### src/rtl/rgmii_rx.sv
// rgmii_rx: RGMII receiver for the 125 MHz board link.
// Deserialises DDR nibbles, validates preamble/SFD/destination MAC/ethertype/FCS,
// writes the fixed-size payload into the inactive bank of a ping-pong sample RAM,
// and commits bank index + sequence number only for frames passing every check.
// Optional feature macro: RX_STATS_EN (good/dropped frame counters).
module rgmii_rx #(
  parameter logic [47:0] MAC_ADDR    = 48'h0088_dab8_bf08,
  parameter logic [15:0] ETHERTYPE   = 16'h1919,
  parameter int unsigned PAYLOAD_LEN = 1024,
  parameter int unsigned AW          = 10
) (
  input  logic          clk125,
  input  logic          rst,
  input  logic          rxctl,
  input  logic [3:0]    rxd,
  output logic [AW:0]   rxad,
  output logic [7:0]    rxdata,
  output logic          rxwe,
  output logic          idx,
  output logic [15:0]   seq,
  output logic          frame_ok,
  output logic          frame_err,
  output logic [15:0]   good_cnt,
  output logic [15:0]   err_cnt
);

  localparam logic [31:0] CRC_POLY    = 32'hEDB8_8320;
  localparam logic [31:0] CRC_RESIDUE = 32'hDEBB_20E3;

  typedef enum logic [2:0] {
    S_IDLE,
    S_PRE,
    S_HDR,
    S_PAY,
    S_FCS,
    S_DROP
  } state_t;

  state_t        state, state_n;
  logic [AW-1:0] cnt, cnt_n;
  logic [31:0]   crc, crc_n;
  logic [15:0]   shadow, shadow_n;
  logic [3:0]    lo;
  logic [7:0]    rbyte;
  logic [7:0]    mac_byte;
  logic          wbank;
  logic          tail, tail_n;
  logic          ok_n, err_n, we_n, hdr_bad;

  // Reflected CRC-32 over one byte, LSB first
  function automatic logic [31:0] crc_byte(input logic [31:0] c, input logic [7:0] d);
    logic [31:0] r;
    logic [7:0]  b;
    r = c;
    b = d;
    for (int unsigned i = 0; i < 8; i++) begin
      if (r[0] ^ b[0]) r = (r >> 1) ^ CRC_POLY;
      else             r = r >> 1;
      b = b >> 1;
    end
    return r;
  endfunction

  // Low nibble is presented while clk125 is high; capture it on the falling edge
  always_ff @(negedge clk125 or posedge rst) begin
    if (rst) lo <= '0;
    else     lo <= rxd;
  end

  assign rbyte    = {rxd, lo};
  assign mac_byte = 8'(MAC_ADDR >> {cnt[2:0], 3'b000});

  // State register
  always_ff @(posedge clk125 or posedge rst) begin
    if (rst) state <= S_IDLE;
    else     state <= state_n;
  end

  // Next-state, per-byte datapath updates and event pulses
  always_comb begin
    state_n  = state;
    cnt_n    = cnt;
    crc_n    = crc;
    shadow_n = shadow;
    tail_n   = 1'b0;
    ok_n     = 1'b0;
    err_n    = 1'b0;
    we_n     = 1'b0;
    hdr_bad  = 1'b0;
    case (state)
      S_IDLE: begin
        crc_n = '1;
        if (rxctl) begin
          // tail: rxctl still high right after the last FCS byte, so the
          // trailing bytes are swallowed silently rather than parsed
          if (tail) state_n = S_DROP;
          else if (rbyte == 8'h55) begin
            state_n = S_PRE;
            cnt_n   = AW'(1);
          end
        end
      end
      S_PRE: begin
        if (!rxctl) begin
          err_n   = 1'b1;
          state_n = S_IDLE;
        end else if (rbyte == 8'h55 && cnt < AW'(7)) begin
          cnt_n = cnt + 1'b1;
        end else if (rbyte == 8'hD5) begin
          state_n = S_HDR;
          cnt_n   = '0;
          crc_n   = '1;
        end else begin
          err_n   = 1'b1;
          state_n = S_DROP;
        end
      end
      S_HDR: begin
        if (!rxctl) begin
          err_n   = 1'b1;
          state_n = S_IDLE;
        end else begin
          crc_n = crc_byte(crc, rbyte);
          cnt_n = cnt + 1'b1;
          if (cnt < AW'(6))        hdr_bad = (rbyte != mac_byte);
          else if (cnt == AW'(12)) hdr_bad = (rbyte != ETHERTYPE[15:8]);
          else if (cnt == AW'(13)) hdr_bad = (rbyte != ETHERTYPE[7:0]);
          else if (cnt == AW'(14)) shadow_n[7:0]  = rbyte;
          else if (cnt == AW'(15)) shadow_n[15:8] = rbyte;
          if (hdr_bad) begin
            err_n   = 1'b1;
            state_n = S_DROP;
          end else if (cnt == AW'(15)) begin
            state_n = S_PAY;
            cnt_n   = '0;
          end
        end
      end
      S_PAY: begin
        if (!rxctl) begin
          err_n   = 1'b1;
          state_n = S_IDLE;
        end else begin
          crc_n = crc_byte(crc, rbyte);
          we_n  = 1'b1;
          cnt_n = cnt + 1'b1;
          if (cnt == AW'(PAYLOAD_LEN - 1)) begin
            state_n = S_FCS;
            cnt_n   = '0;
          end
        end
      end
      S_FCS: begin
        if (!rxctl) begin
          err_n   = 1'b1;
          state_n = S_IDLE;
        end else begin
          crc_n = crc_byte(crc, rbyte);
          cnt_n = cnt + 1'b1;
          if (cnt == AW'(3)) begin
            state_n = S_IDLE;
            tail_n  = 1'b1;
            if (crc_n == CRC_RESIDUE) ok_n  = 1'b1;
            else                      err_n = 1'b1;
          end
        end
      end
      S_DROP: begin
        if (!rxctl) state_n = S_IDLE;
      end
      default: state_n = S_IDLE;
    endcase
  end

  // Datapath registers, RAM write port and commit of bank/sequence
  always_ff @(posedge clk125 or posedge rst) begin
    if (rst) begin
      cnt       <= '0;
      crc       <= '1;
      shadow    <= '0;
      tail      <= 1'b0;
      wbank     <= 1'b1;
      idx       <= 1'b0;
      seq       <= '0;
      frame_ok  <= 1'b0;
      frame_err <= 1'b0;
      rxwe      <= 1'b0;
      rxad      <= '0;
      rxdata    <= '0;
    end else begin
      cnt       <= cnt_n;
      crc       <= crc_n;
      shadow    <= shadow_n;
      tail      <= tail_n;
      frame_ok  <= ok_n;
      frame_err <= err_n;
      rxwe      <= we_n;
      if (we_n) begin
        rxad   <= {wbank, cnt};
        rxdata <= rbyte;
      end
      if (ok_n) begin
        idx   <= wbank;
        wbank <= ~wbank;
        seq   <= shadow;
      end
    end
  end

`ifdef RX_STATS_EN
  // Saturating good/dropped frame counters
  always_ff @(posedge clk125 or posedge rst) begin
    if (rst) begin
      good_cnt <= '0;
      err_cnt  <= '0;
    end else begin
      if (frame_ok && good_cnt != '1) good_cnt <= good_cnt + 1'b1;
      if (frame_err && err_cnt != '1) err_cnt  <= err_cnt + 1'b1;
    end
  end
`else
  assign good_cnt = '0;
  assign err_cnt  = '0;
`endif

endmodule

### config.mk
export PLATFORM = asap7
export DESIGN_NAME = rgmii_rx
export DESIGN_NICKNAME = d
export VERILOG_FILES = /design/src/rtl/rgmii_rx.sv
export SDC_FILE = /design/constraint.sdc
export NUM_CORES = 1
export LEC_CHECK = 0
export BUFFER_PORTS_ARGS = -buffer_cell BUFx2_ASAP7_75t_R
export CAP_MARGIN = 20
export CORE_ASPECT_RATIO = 1.4
export CORE_UTILIZATION = 45
export CORNER = TC
export DETAILED_ROUTE_END_ITERATION = 6
export GPL_TIMING_DRIVEN = 0
export PLACE_DENSITY = 0.66
export SKIP_CTS_REPAIR_TIMING = 1
export SLEW_MARGIN = 10
export SYNTH_ARGS = -nofsm -noshare
export SYNTH_HDL_FRONTEND = slang
export SYNTH_SLANG_ARGS = --single-unit
export TNS_END_PERCENT = 10
### constraint.sdc
# times in ps, capacitances in fF
create_clock -name clk125 -period 1365 [get_ports clk125]
set_clock_uncertainty 20 [all_clocks]
set_input_delay 273 -clock clk125 [delete_from_list [all_inputs] [get_ports clk125]]
set_output_delay 273 -clock clk125 [all_outputs]
set_load 2 [all_outputs]
# After elaboration in Yosys (flattened, before gate mapping)
# Index checks and enable logic that the tools add are counted.
[totals]
reg_bits = 106
wordCells = 231
[op_classes]
order_cmp = 2
n_mux = 123
eq_ne = 32
bitwise_logic = 49
shifts = 1
addsub = 1
n_reduce_logical = 8
[ops]
columns = ["operator", "n"]
rows = [
  ["2-to-1 mux 32 bit", 70],
  ["NOT 13 -> 14 bit", 22],
  ["one-hot mux 32 bit (5 select lines)", 1],
  ["2-to-1 mux 10 bit", 12],
  ["one-hot mux 10 bit (5 select lines)", 1],
  ["2-to-1 mux 3 bit", 14],
  ["equality test 10 x 4 -> 1 bit, second input constant", 4],
  ["right shift 40 x 6 -> 8 bit, first input constant", 1],
  ["equality test 32 bit, second input constant", 1],
  ["2-to-1 mux 1 bit", 23],
  ["bitwise XOR 1 bit", 22],
  ["AND reduction 7 bit", 3],
  ["< comparator 10 x 3 -> 1 bit, second input constant", 2],
  ["!= test 2 bit, second input constant", 10],
  ["one-hot mux 3 bit (6 select lines)", 1],
  ["!= test 3 bit, second input constant", 5],
  ["adder 10 x 1 -> 10 bit, second input constant", 1],
  ["equality test 10 bit, second input constant", 1],
  ["equality test 10 x 2 -> 1 bit, second input constant", 1],
  ["AND reduction 9 bit", 1],
  ["equality test 8 x 7 -> 1 bit, second input constant", 1],
  ["equality test 8 bit, second input constant", 1],
  ["!= test 8 x 5 -> 1 bit, second input constant", 1],
  ["!= test 8 bit", 1],
  ["10 further kinds", 16],
]

# Longest topological paths before layout
# Gate-level depths: netlist of the first run.
[logic_depth]
depth_word = 37
ltp_mapped = 12
mapped_depth_nobuf = 9

==> reports/results.md, run 1 <==
| Stage | Metric | Reported |
|---|---|---|
| clocking | Number of buffers created by CTS | 9 |
| timing | Final setup viols | 0 |
| clocking | CTS sink cnt | 106 |
| timing | Final worst slack | 138 ps |
| timing | Final-report max-slew violation count | 0 |
| floorplanning | Horizontal die dimension | 14.3 microns |
| pwr | Power density over the cells | 4540 nW/um^2 |
| routing | M3 wirelength from detailed routing | 978 microns |
| routing | Routed M4 length | 118 microns |
| synthesis | Share of the synthesized area in compound gates (AO/OA/AOI/OAI) | 17.9% |
| routing | Routed Antenna Nets | 0 |
| floorplanning | Chip height | 19.2 microns |
| layout | Area Overhead vs Synth | 16.7% |
| floorplanning | Top-Level Pins | 78 |
| synthesis | Count of yosys warnings during synthesis | 1 |
| placed design | Instance area at placement | 109 sq um |
| placed design | Number of I/O port buffers | 45 |
| synthesis | Instance count of the mapped netlist | 649 |
| setup path | Kind of start point of the critical path | flip-flop |
| pwr | Worst VDD drop | 0.00167 V |
| synthesis | Number of flip-flops and latches in the synthesized netlist | 106 |
| synthesis | Number of different library cells in the post-synthesis netlist | 40 |
| routing | Post-route M2 wirelength | 646 microns |
| setup path | Maximum fanout encountered on the critical timing path | 10 |
| synthesis | Synth area leader | DFFASRHQNx1 |
| synthesis | Synth async-reset ratio | 100% |
| global route | Global-route wire length before repair | 2920 microns |
| clocking | Latest clock arrival within the worst-skew pair | 85 ps |
| synthesis | Syn_area_per_cell | 0.147 sq um |
| clocking | TritonCTS clock tree | built |
| floorplanning | Area of the die | 274 sq um |
| clocking | Longest Clk Path Bufs | 2 |
| synthesis | Leading cell types by count after synthesis | DFFASRHQNx1 (106), INVx1 (87), NAND2x1 (69), OA21x2 (65), XNOR2x2 (59) |
| layout | Ratio of cells with drive above 1 in the final layout | 34.5% |
| floorplanning | Number of placement rows | 63 |
| synthesis | Simple-gate area share of the yosys netlist | 15.1% |
| status | Status | finished, final reports clean |
| global route | Total global-route track usage | 8.27% |
| routing | DRC violation total after the first TritonRoute iteration | 83 |
| placed design | Routability-driven placement congestion ratio | 0.588 |
| routing | Total detailed-routing wirelength | 1810 microns |
| synthesis | Most instantiated library cell after synthesis | DFFASRHQNx1 |
| timing | Max-slew headroom | 69.3% |
| routing | Total vias in the final route | 6110 |
| floorplanning | Starting density of the core | 45.6% |
| setup path | Data required time of the worst path | 1398 ps |
| global route | Via count of the first global-routing pass | 5750 |
| setup path | Critical path type | flip-flop to flip-flop |
| placed design | DPL Wire Length | 1410 microns |
| synthesis | Xor/xnor cell area share of the yosys netlist | 15.2% |
| clocking | Clock root buffer | BUFx4 |
| layout | Filler cell count in the final layout | 1107 |
| clocking | Maximum level of the CTS H-tree | 3 |
| hold path | Kind of path behind the tightest hold check | flip-flop to flip-flop |
| pwr | Static leakage | 87.0 nW |
| global route | Global route total overflow | 0 |
| run | Max capacitance violation total | 0 |
| synthesis | Fraction of synthesized cell area taken by the top area cell type | 42.2% |
| synthesis | Cell types with the largest area share after synthesis | DFFASRHQNx1 (42%), XNOR2x2 (9.9%), OA21x2 (7.0%), NAND2x1 (6.3%), AOI22x1 (4.8%) |
| routing | Pre-antenna DRT Iters | 3 |
| timing | Final hold vios | 0 |
| synthesis | Most instantiated flip-flop cell in the synthesis netlist | DFFASRHQNx1 |
| routing | Via density per instance | 6.25 |
| layout | Cell area after layout | 111 sq um |
| synthesis | Seq/Total Area, Yosys | 42.2% |
| setup path | Critical path data arrival time | 1260 ps |
| timing | RSZ-0062 raised after global routing | false |
| layout | Antenna fix cells | 0 |
| placed design | Worst slack at placement | 161 ps |
| floorplanning | Core footprint | 209 sq um |
| synthesis | Post-Syn Area | 95.1 sq um |
| global route | Maximum number of pins on one net before global-route repair | 54 |
| layout | Total Nets Final | 853 |
| timing | Worst slew pin tran | 98.2 ps |
| synthesis | Combinational family with the most area after synthesis | compound AO/OA/AOI/OAI gates |
| routing | Wire length per cell | 1.85 microns |
| synthesis | Fraction of the mapped netlist area in adder cells | 0.138% |
| routing | Post-route DRC | 0 |
| setup path | Endpoint type of the worst setup path | flip-flop |
| clocking | Clock-pin slew on the worst setup and hold paths | 32 ps |
where the power goes:
group / internal [mW] / switching (mW)
clock network: 0.0212 / 0.0343
registers: 0.0951 / 0.0141
logic: 0.172 / 0.168
total: 0.288 / 0.216
path summary, 6_finish.rpt:
check	from	endpoint	slack, ps	cells past startpoint
max in group asynchronous	rst	lo[3]	375	3
worst min-delay path	crc[23]	crc[23]	38	1
worst max register to register	lo[1]	seq[6]	138	11
min in group asynchronous	rst	shadow[7]	191	2
worst max-delay path	lo[1]	seq[6]	138	11
worst min register to register	crc[23]	crc[23]	38	1
worst max-delay path: stages (launching register included):
cell and delay (ps):
DFFASRHQNx1 82, XNOR2x1 43, XNOR2x2 64, XNOR2x1 37, XNOR2x2 51, OR4x1 41
AO211x2 27, OR5x1 51, BUFx6f 28, BUFx12f 23, NAND2x1 12, OA21x2 23
stage by stage:
stage	TNS (ps)	hold WS (ps)	power (mW)	utilization [%]	instances
floorplan	0	37.1	0.416	-	785
global placement	-89.0	38.6	0.447	51.8	956
detailed placement	0	39.2	0.451	52.2	958
CTS	0	38.3	0.504	53.3	977
global route	0	39.8	0.521	53.3	977
finish	0	37.9	0.504	53.3	977
layout by cell type, fill, tap and decap left out, drive strengths merged:
cell and instances:
AND2 11, AND3 18, AND4 5, AND5 5, AO21 25, AO211 1
AO22 1, AO221 2, AO222 1, AO31 2, AO32 1, AOI21 5
AOI211 2, AOI22 31, BUF 120, CKINVDC 1, DFFASRHQN 106, INV 94
MAJ 1, NAND2 69, NAND3 4, NOR2 13, NOR3 1, OA21 65
OA211 3, OAI21 7, OAI22 1, OR2 6, OR3 12, OR4 9
OR5 2, TIEHI 106, TIELO 32, XNOR2 69, XOR2 20
flip-flops by register name (all words and copies together) (netlist names), 3 cells and up:
register and cells:
cnt 10, seq 16, crc 32, shadow 16, state 3, lo 4
rxad 11, rxdata 8
cells by family after synthesis:
kind of cell / after synthesis
flops: 106
fa+ha+maj: 1
compound gates: 147
simple gates: 155
buf+inv: 149
other cells: 2
xor+xnor: 89
cell type report:
| cell class | instances | area (sq um) | area share [%] |
|---|---|---|---|
| multi-input cells | 392 | 45.9 | 41.3 |
| repair buffers | 47 | 4.04 | 3.64 |
| inverters | 86 | 3.81 | 3.43 |
| flip-flops and latches | 106 | 40.2 | 36.2 |
| plain buffers | 62 | 5.18 | 4.66 |
| well taps | 126 | 3.67 | 3.31 |
| clock buffers | 11 | 1.33 | 1.19 |
| clock inverters | 9 | 0.904 | 0.814 |
| tie cells | 138 | 6.04 | 5.44 |
layer usage:
layer  share of wire (%)  GRT usage, %  vias to the layer above
M1                     -             -                     2319
M2                    36          17.4                     3421
M3                    54          18.2                      307
M4                   6.5          1.70                       61
M5                   3.5          3.01                        2
M6                     0             0                        0
M7                     0             0                        -
Note: power is estimated with default switching activity, not from simulation.
==> run 2, diff against run 1 <==
--- a/config.mk
+++ b/config.mk
@@ -12,7 +12,8 @@
 export CORNER = TC
 export DETAILED_ROUTE_END_ITERATION = 6
 export GPL_TIMING_DRIVEN = 0
-export PLACE_DENSITY = 0.66
+export HOLD_SLACK_MARGIN = 3.0
+export PLACE_DENSITY = 0.64
 export SKIP_CTS_REPAIR_TIMING = 1
 export SLEW_MARGIN = 10
 export SYNTH_ARGS = -nofsm -noshare
==> run 2 against run 1 <==
Sequential power about the same. Global-route usage grew 0.055 points. First-iteration DRC count grew 30%. Cell area rose by 0.17%. Sequential cell count unchanged. Critical path depth is the same. Via count shrank 0.34%. Clock power up 1%. Final cell count grew 0.10%. Count of clock-buffer cells in the layout is 1 higher. Sequential share of layout area fell by 0.062 points. Non-clock buffer count grew 1.
==> reports/results.md, run 2 (same netlist as run 1, synthesis figures left out) <==
| Stage | Metric | Reported | Change |
|---|---|---|---|
| global route | Total global-route track usage | 8.33% | was 8.27% |
| global route | Via count of the first global-routing pass | 5780 | was 5750 |
| setup path | Maximum fanout encountered on the critical timing path | 10 | unchanged |
| floorplanning | Number of placement rows | 63 | unchanged |
| layout | Commonest cells after routing, fill and taps aside | DFFASRHQNx1 (106), TIEHIx1 (106), BUFx2 (100), INVx1 (89), NAND2x1 (69) | unchanged |
| floorplanning | Chip height | 19.2 microns | unchanged |
| layout | Number of flip-flops under the largest register name | 32 | unchanged |
| timing | Worst slew pin tran | 89.7 ps | was 98.2 ps |
| floorplanning | Core footprint | 209 sq um | unchanged |
| layout | Largest register by flop count | crc | unchanged |
| status | Status | finished, final reports clean | unchanged |
| routing | Via density per instance | 6.23 | was 6.25 |
| layout | Total Nets Final | 854 | was 853 |
| floorplanning | Starting density of the core | 45.6% | unchanged |
| global route | Global-route wire length before repair | 2950 microns | was 2920 microns |
| floorplanning | Top-Level Pins | 78 | unchanged |
| clocking | Latest clock arrival within the worst-skew pair | 85 ps | about the same |
| layout | Filler cell count in the final layout | 1151 | was 1107 |
| timing | Max-slew headroom | 72.0% | was 69.3% |
| setup path | Critical path type | flip-flop to flip-flop | unchanged |
| setup path | Kind of start point of the critical path | flip-flop | unchanged |
| setup path | Critical path data arrival time | 1250 ps | was 1260 ps |
| layout | Antenna fix cells | 0 | unchanged |
| clocking | Maximum level of the CTS H-tree | 3 | unchanged |
| setup path | Worst path slowest cell | DFFASRHQNx1 | unchanged |
| clocking | CTS sink cnt | 106 | unchanged |
| setup path | Endpoint type of the worst setup path | flip-flop | unchanged |
| floorplanning | Horizontal die dimension | 14.3 microns | unchanged |
| timing | Final hold vios | 0 | unchanged |
| routing | DRC violation total after the first TritonRoute iteration | 108 | was 83 |
| timing | Final-report max-slew violation count | 0 | unchanged |
| setup path | Data required time of the worst path | 1399 ps | was 1398 ps |
| routing | Post-route DRC | 0 | unchanged |
| layout | Area Overhead vs Synth | 16.9% | was 16.7% |
| routing | Routed Antenna Nets | 0 | unchanged |
| global route | Global route total overflow | 0 | unchanged |
| pwr | Power, Total | 0.502 mW | was 0.504 mW |
| clocking | TritonCTS clock tree | built | unchanged |
| global route | Maximum number of pins on one net before global-route repair | 39 | was 54 |
| timing | RSZ-0062 raised after global routing | false | unchanged |
| routing | Pre-antenna DRT Iters | 3 | unchanged |
| run | Max capacitance violation total | 0 | unchanged |
| pwr | Worst VDD drop | 0.00213 V | was 0.00167 V |
| layout | Multi-input combinational cell area | 45.9 sq um | unchanged |
| placed design | DPL Wire Length | 1410 microns | about the same |
| clocking | Number of buffers created by CTS | 9 | unchanged |
| placed design | Instance area at placement | 109 sq um | about the same |
| clocking | Longest Clk Path Bufs | 2 | unchanged |
| layout | Largest registers | crc (32), seq (16), shadow (16) | unchanged |
| floorplanning | Area of the die | 274 sq um | unchanged |
| routing | Total vias in the final route | 6089 | was 6110 |
| routing | Wire length per cell | 1.87 microns | was 1.85 microns |
| setup path | Worst stage delay on the critical path | 81 ps | was 82 ps |
| pwr | Static leakage | 87.5 nW | was 87.0 nW |
| pwr | Power density over the cells | 4520 nW/um^2 | was 4540 nW/um^2 |
| routing | Total detailed-routing wirelength | 1830 microns | was 1810 microns |
| layout | Register cell area after layout | 40.2 sq um | unchanged |
| timing | Final setup viols | 0 | unchanged |
| placed design | Routability-driven placement congestion ratio | 0.554 | was 0.588 |
| setup path | Worst path cell trace | XNOR2x1, XNOR2x2, XNOR2x1, XNOR2x2, OR4x1, AO211x2, OR5x1, BUFx6f, BUFx12f, NAND2x1, OA21x2 | unchanged |
| hold path | Kind of path behind the tightest hold check | flip-flop to flip-flop | unchanged |
| clocking | Clock-pin slew on the worst setup and hold paths | 33 ps | was 32 ps |
| layout | Ratio of cells with drive above 1 in the final layout | 34.6% | was 34.5% |
| layout | Cell area after layout | 111 sq um | about the same |
| placed design | Number of I/O port buffers | 45 | unchanged |
| clocking | Clock root buffer | BUFx4 | unchanged |
run 2: cell types whose count changed in the layout (fill, tap and decap cells not counted), sizes merged:
cell,before,now
BUF,120,122
CKINVDC,1,0
run 2: layout make-up:
type | count | share of cell area, %
tie cells | 138 | 5.43
plain buffers | 62 | 4.65
repair buffers | 48 | 3.92
clock buffers | 12 | 1.40
clock inverters | 8 | 0.485
inverters | 86 | 3.42
flip-flops and latches | 106 | 36.1
well taps | 126 | 3.30
multi-input cells | 392 | 41.3
run 2: per-stage QoR:
step / hold WS [ps] / utilization, % / worst slack (ps) / setup TNS [ps] / instances
2_1_floorplan: 37.1 / - / 64.6 / 0 / 785
3_3_place_gp: 38.6 / 51.8 / -33.4 / -133 / 956
3_5_place_dp: 39.4 / 52.4 / 167 / 0 / 959
6_report: 37.8 / 53.3 / 148 / 0 / 978
5_1_grt: 39.7 / 53.3 / 135 / 0 / 978
4_1_cts: 38.1 / 53.3 / 152 / 0 / 978
run 2: power by group:
group          switching, mW  internal [mW]
Clock                 0.0324         0.0237
Combinational          0.165          0.172
Sequential            0.0140         0.0951
run 2: worst max-delay path, delay by kind of cell (launching register included):
kind | cells | cell delay (ps)
XOR/XNOR | 4 | 192
buffers and inverters | 2 | 51
flip-flops | 1 | 81
AO/OA/AOI/OAI | 2 | 48
AND/OR/NAND/NOR | 3 | 98
run 2: worst paths after layout:
path | startpoint | to | slack, ps | depth (start not counted)
min in group asynchronous | rst | shadow[8] | 183 | 2
worst min-delay path | crc[0] | crc[0] | 38 | 1
worst min register to register | crc[0] | crc[0] | 38 | 1
worst max-delay path | lo[1] | seq[0] | 148 | 11
worst max register to register | lo[1] | seq[0] | 148 | 11
max in group asynchronous | rst | lo[1] | 338 | 5
run 2: routing by layer:
layer | part of all wire (%) | GRT usage, % | wire [microns] | vias up
M7 | 0 | 0 | 0 | -
M6 | 0 | 0 | 0 | 0
M5 | 3.1 | 2.59 | 57 | 0
M4 | 5.4 | 1.75 | 99 | 63
M3 | 56 | 19.1 | 1020 | 270
M2 | 35 | 16.8 | 647 | 3435
M1 | - | - | - | 2321
==> run 3, diff against run 2 <==
--- a/config.mk
+++ b/config.mk
@@ -10,6 +10,7 @@
 export CORE_ASPECT_RATIO = 1.4
 export CORE_UTILIZATION = 45
 export CORNER = TC
+export CTS_BUF_LIST = BUFx8_ASAP7_75t_R
 export DETAILED_ROUTE_END_ITERATION = 6
 export GPL_TIMING_DRIVEN = 0
 export HOLD_SLACK_MARGIN = 3.0
==> run 3 against run 2 <==
Sequential power about the same. Wire length unchanged. Final cell count stayed put. Total power increased by 0.45%. Sequential cell count stayed put. Worst setup slack gained 1.2 ps. Count of clock-buffer cells in the layout down 3. Register-to-register slack hardly changed. First-iteration DRC count down 15%. Largest cell class unchanged. Largest power group unchanged. Highest routed layer unchanged.
==> reports/results.md, run 3 (same netlist as run 1, synthesis figures left out) <==
| Stage | Metric | Reported | Change |
|---|---|---|---|
| clocking | CTS sink cnt | 106 | unchanged |
| floorplanning | Top-Level Pins | 78 | unchanged |
| routing | DRC violation total after the first TritonRoute iteration | 92 | was 108 |
| timing | Final hold vios | 0 | unchanged |
| pwr | Sequential power share | 21.7% | about the same |
| hold path | Hold path start | crc[2] | was crc[0] |
| setup path | Maximum fanout encountered on the critical timing path | 10 | unchanged |
| routing | Total vias in the final route | 6127 | was 6089 |
| routing | Wire length per cell | 1.87 microns | unchanged |
| routing | Routed Antenna Nets | 0 | unchanged |
| global route | Global route total overflow | 0 | unchanged |
| hold path | Kind of path behind the tightest hold check | flip-flop to flip-flop | unchanged |
| clocking | Longest Clk Path Bufs | 2 | unchanged |
| pwr | Cell-internal power | 0.293 mW | was 0.291 mW |
| clocking | Clock-pin slew on the worst setup and hold paths | 20 ps | was 33 ps |
| pwr | Power, Total | 0.505 mW | was 0.502 mW |
| floorplanning | Chip height | 19.2 microns | unchanged |
| timing | RSZ-0062 raised after global routing | false | unchanged |
| run | Max capacitance violation total | 0 | unchanged |
| setup path | Critical path data arrival time | 1236 ps | was 1250 ps |
| routing | Post-route DRC | 0 | unchanged |
| pwr | Power density over the cells | 4530 nW/um^2 | was 4520 nW/um^2 |
| setup path | Endpoint type of the worst setup path | flip-flop | unchanged |
| status | Status | finished, final reports clean | unchanged |
| layout | Filler cell count in the final layout | 1141 | was 1151 |
| layout | Commonest cells after routing, fill and taps aside | DFFASRHQNx1 (106), TIEHIx1 (106), BUFx2 (100), INVx1 (90), NAND2x1 (69) | was DFFASRHQNx1 (106), TIEHIx1 (106), BUFx2 (100), INVx1 (89), NAND2x1 (69) |
| global route | Via count of the first global-routing pass | 5775 | was 5780 |
| floorplanning | Core footprint | 209 sq um | unchanged |
| routing | Pre-antenna DRT Iters | 4 | was 3 |
| placed design | DPL Wire Length | 1410 microns | unchanged |
| timing | Worst slew pin tran | 91.0 ps | was 89.7 ps |
| layout | Ratio of cells with drive above 1 in the final layout | 34.5% | was 34.6% |
| clocking | Number of buffers created by CTS | 9 | unchanged |
| pwr | Static leakage | 87.8 nW | was 87.5 nW |
| global route | Total global-route track usage | 8.34% | was 8.33% |
| setup path | First element of the critical path | lo[1] | unchanged |
| clocking | Maximum level of the CTS H-tree | 3 | unchanged |
| global route | Global-route wire length before repair | 2950 microns | about the same |
| placed design | Number of I/O port buffers | 45 | unchanged |
| clocking | Clock root buffer | BUFx8 | was BUFx4 |
| pwr | Switching Power | 0.212 mW | was 0.211 mW |
| timing | Max-slew headroom | 71.6% | was 72.0% |
| setup path | Reg2reg start | lo[1] | unchanged |
| clocking | Latest clock arrival within the worst-skew pair | 71 ps | was 85 ps |
| pwr | Switching share of power | 41.9% | was 42.1% |
| layout | Antenna fix cells | 0 | unchanged |
| floorplanning | Starting density of the core | 45.6% | unchanged |
| timing | Final setup viols | 0 | unchanged |
| layout | Largest registers | crc (32), seq (16), shadow (16) | unchanged |
| timing | Total negative setup slack | 0 ps | unchanged |
| timing | Final-report max-slew violation count | 0 | unchanged |
| setup path | Data required time of the worst path | 1385 ps | was 1399 ps |
| floorplanning | Area of the die | 274 sq um | unchanged |
| floorplanning | Horizontal die dimension | 14.3 microns | unchanged |
| routing | Via density per instance | 6.26 | was 6.23 |
| setup path | Kind of start point of the critical path | flip-flop | unchanged |
| pwr | Relative contribution of combinational cells to total power | 66.7% | was 67.1% |
| clocking | TritonCTS clock tree | built | unchanged |
| placed design | Routability-driven placement congestion ratio | 0.554 | unchanged |
| pwr | Worst VDD drop | 0.00212 V | was 0.00213 V |
| floorplanning | Number of placement rows | 63 | unchanged |
| routing | Total detailed-routing wirelength | 1830 microns | unchanged |
| layout | Total Nets Final | 854 | unchanged |
| pwr | Clock power frac | 11.5% | was 11.2% |
| layout | Area Overhead vs Synth | 17.1% | was 16.9% |
| setup path | Critical path type | flip-flop to flip-flop | unchanged |
| layout | Number of flip-flops under the largest register name | 32 | unchanged |
| layout | Largest register by flop count | crc | unchanged |
| global route | Maximum number of pins on one net before global-route repair | 39 | unchanged |
-- run 3: final timing paths --
kind / to / cells after the start / slack [ps]
min reg2reg: crc[2] / 1 / 38
min in group asynchronous: shadow[8] / 2 / 198
max reg2reg: seq[0] / 11 / 149
max: seq[0] / 11 / 149
min: crc[2] / 1 / 38
max in group asynchronous: lo[1] / 5 / 324
-- run 3: area by class of cell --
cell class / instances / area [sq um] / area share [%]
Multi-Input combinational cell: 392 / 45.9 / 41.2
Sequential cell: 106 / 40.2 / 36.1
Tie cell: 138 / 6.04 / 5.42
Buffer: 62 / 5.18 / 4.64
Timing Repair Buffer: 48 / 4.36 / 3.91
Inverter: 86 / 3.81 / 3.41
Tap cell: 126 / 3.67 / 3.30
Clock buffer: 9 / 1.57 / 1.41
Clock inverter: 11 / 0.729 / 0.654
-- run 3: critical path, cell delays in order (launching register included) --
cell,delay (ps)
DFFASRHQNx1,81
XNOR2x1,43
XNOR2x2,64
XNOR2x1,35
XNOR2x2,50
OR4x1,40
AO211x2,25
OR5x1,47
BUFx6f,24
BUFx12f,26
NAND2x1,11
OA21x2,23
-- run 3: layer usage --
layer	wire length [microns]	track usage [%]
M7	0	0
M6	0	0
M5	64	3.04
M4	94	1.45
M3	1020	19.0
M2	645	16.9
-- run 3: stage by stage --
stage	cell area (sq um)	hold WS, ps	std cells	setup slack, ps	util, %
after floorplan	101	37.1	785	64.6	-
after global placement	108	38.6	956	-33.4	51.8
after detailed placement	109	39.4	959	167	52.4
after CTS	111	38.9	978	153	53.4
after global routing	111	40.5	978	135	53.4
final	111	38.2	978	149	53.4
-- run 3: power by group through the flow --
stage                     logic [mW]  clock network, mW  registers (mW)
after floorplan                0.305           0.000829           0.110
after global placement         0.333           0.000829           0.112
after detailed placement       0.336           0.000829           0.112
after CTS                      0.337             0.0594           0.110
after global routing           0.351             0.0621           0.111
final                          0.337             0.0583           0.110
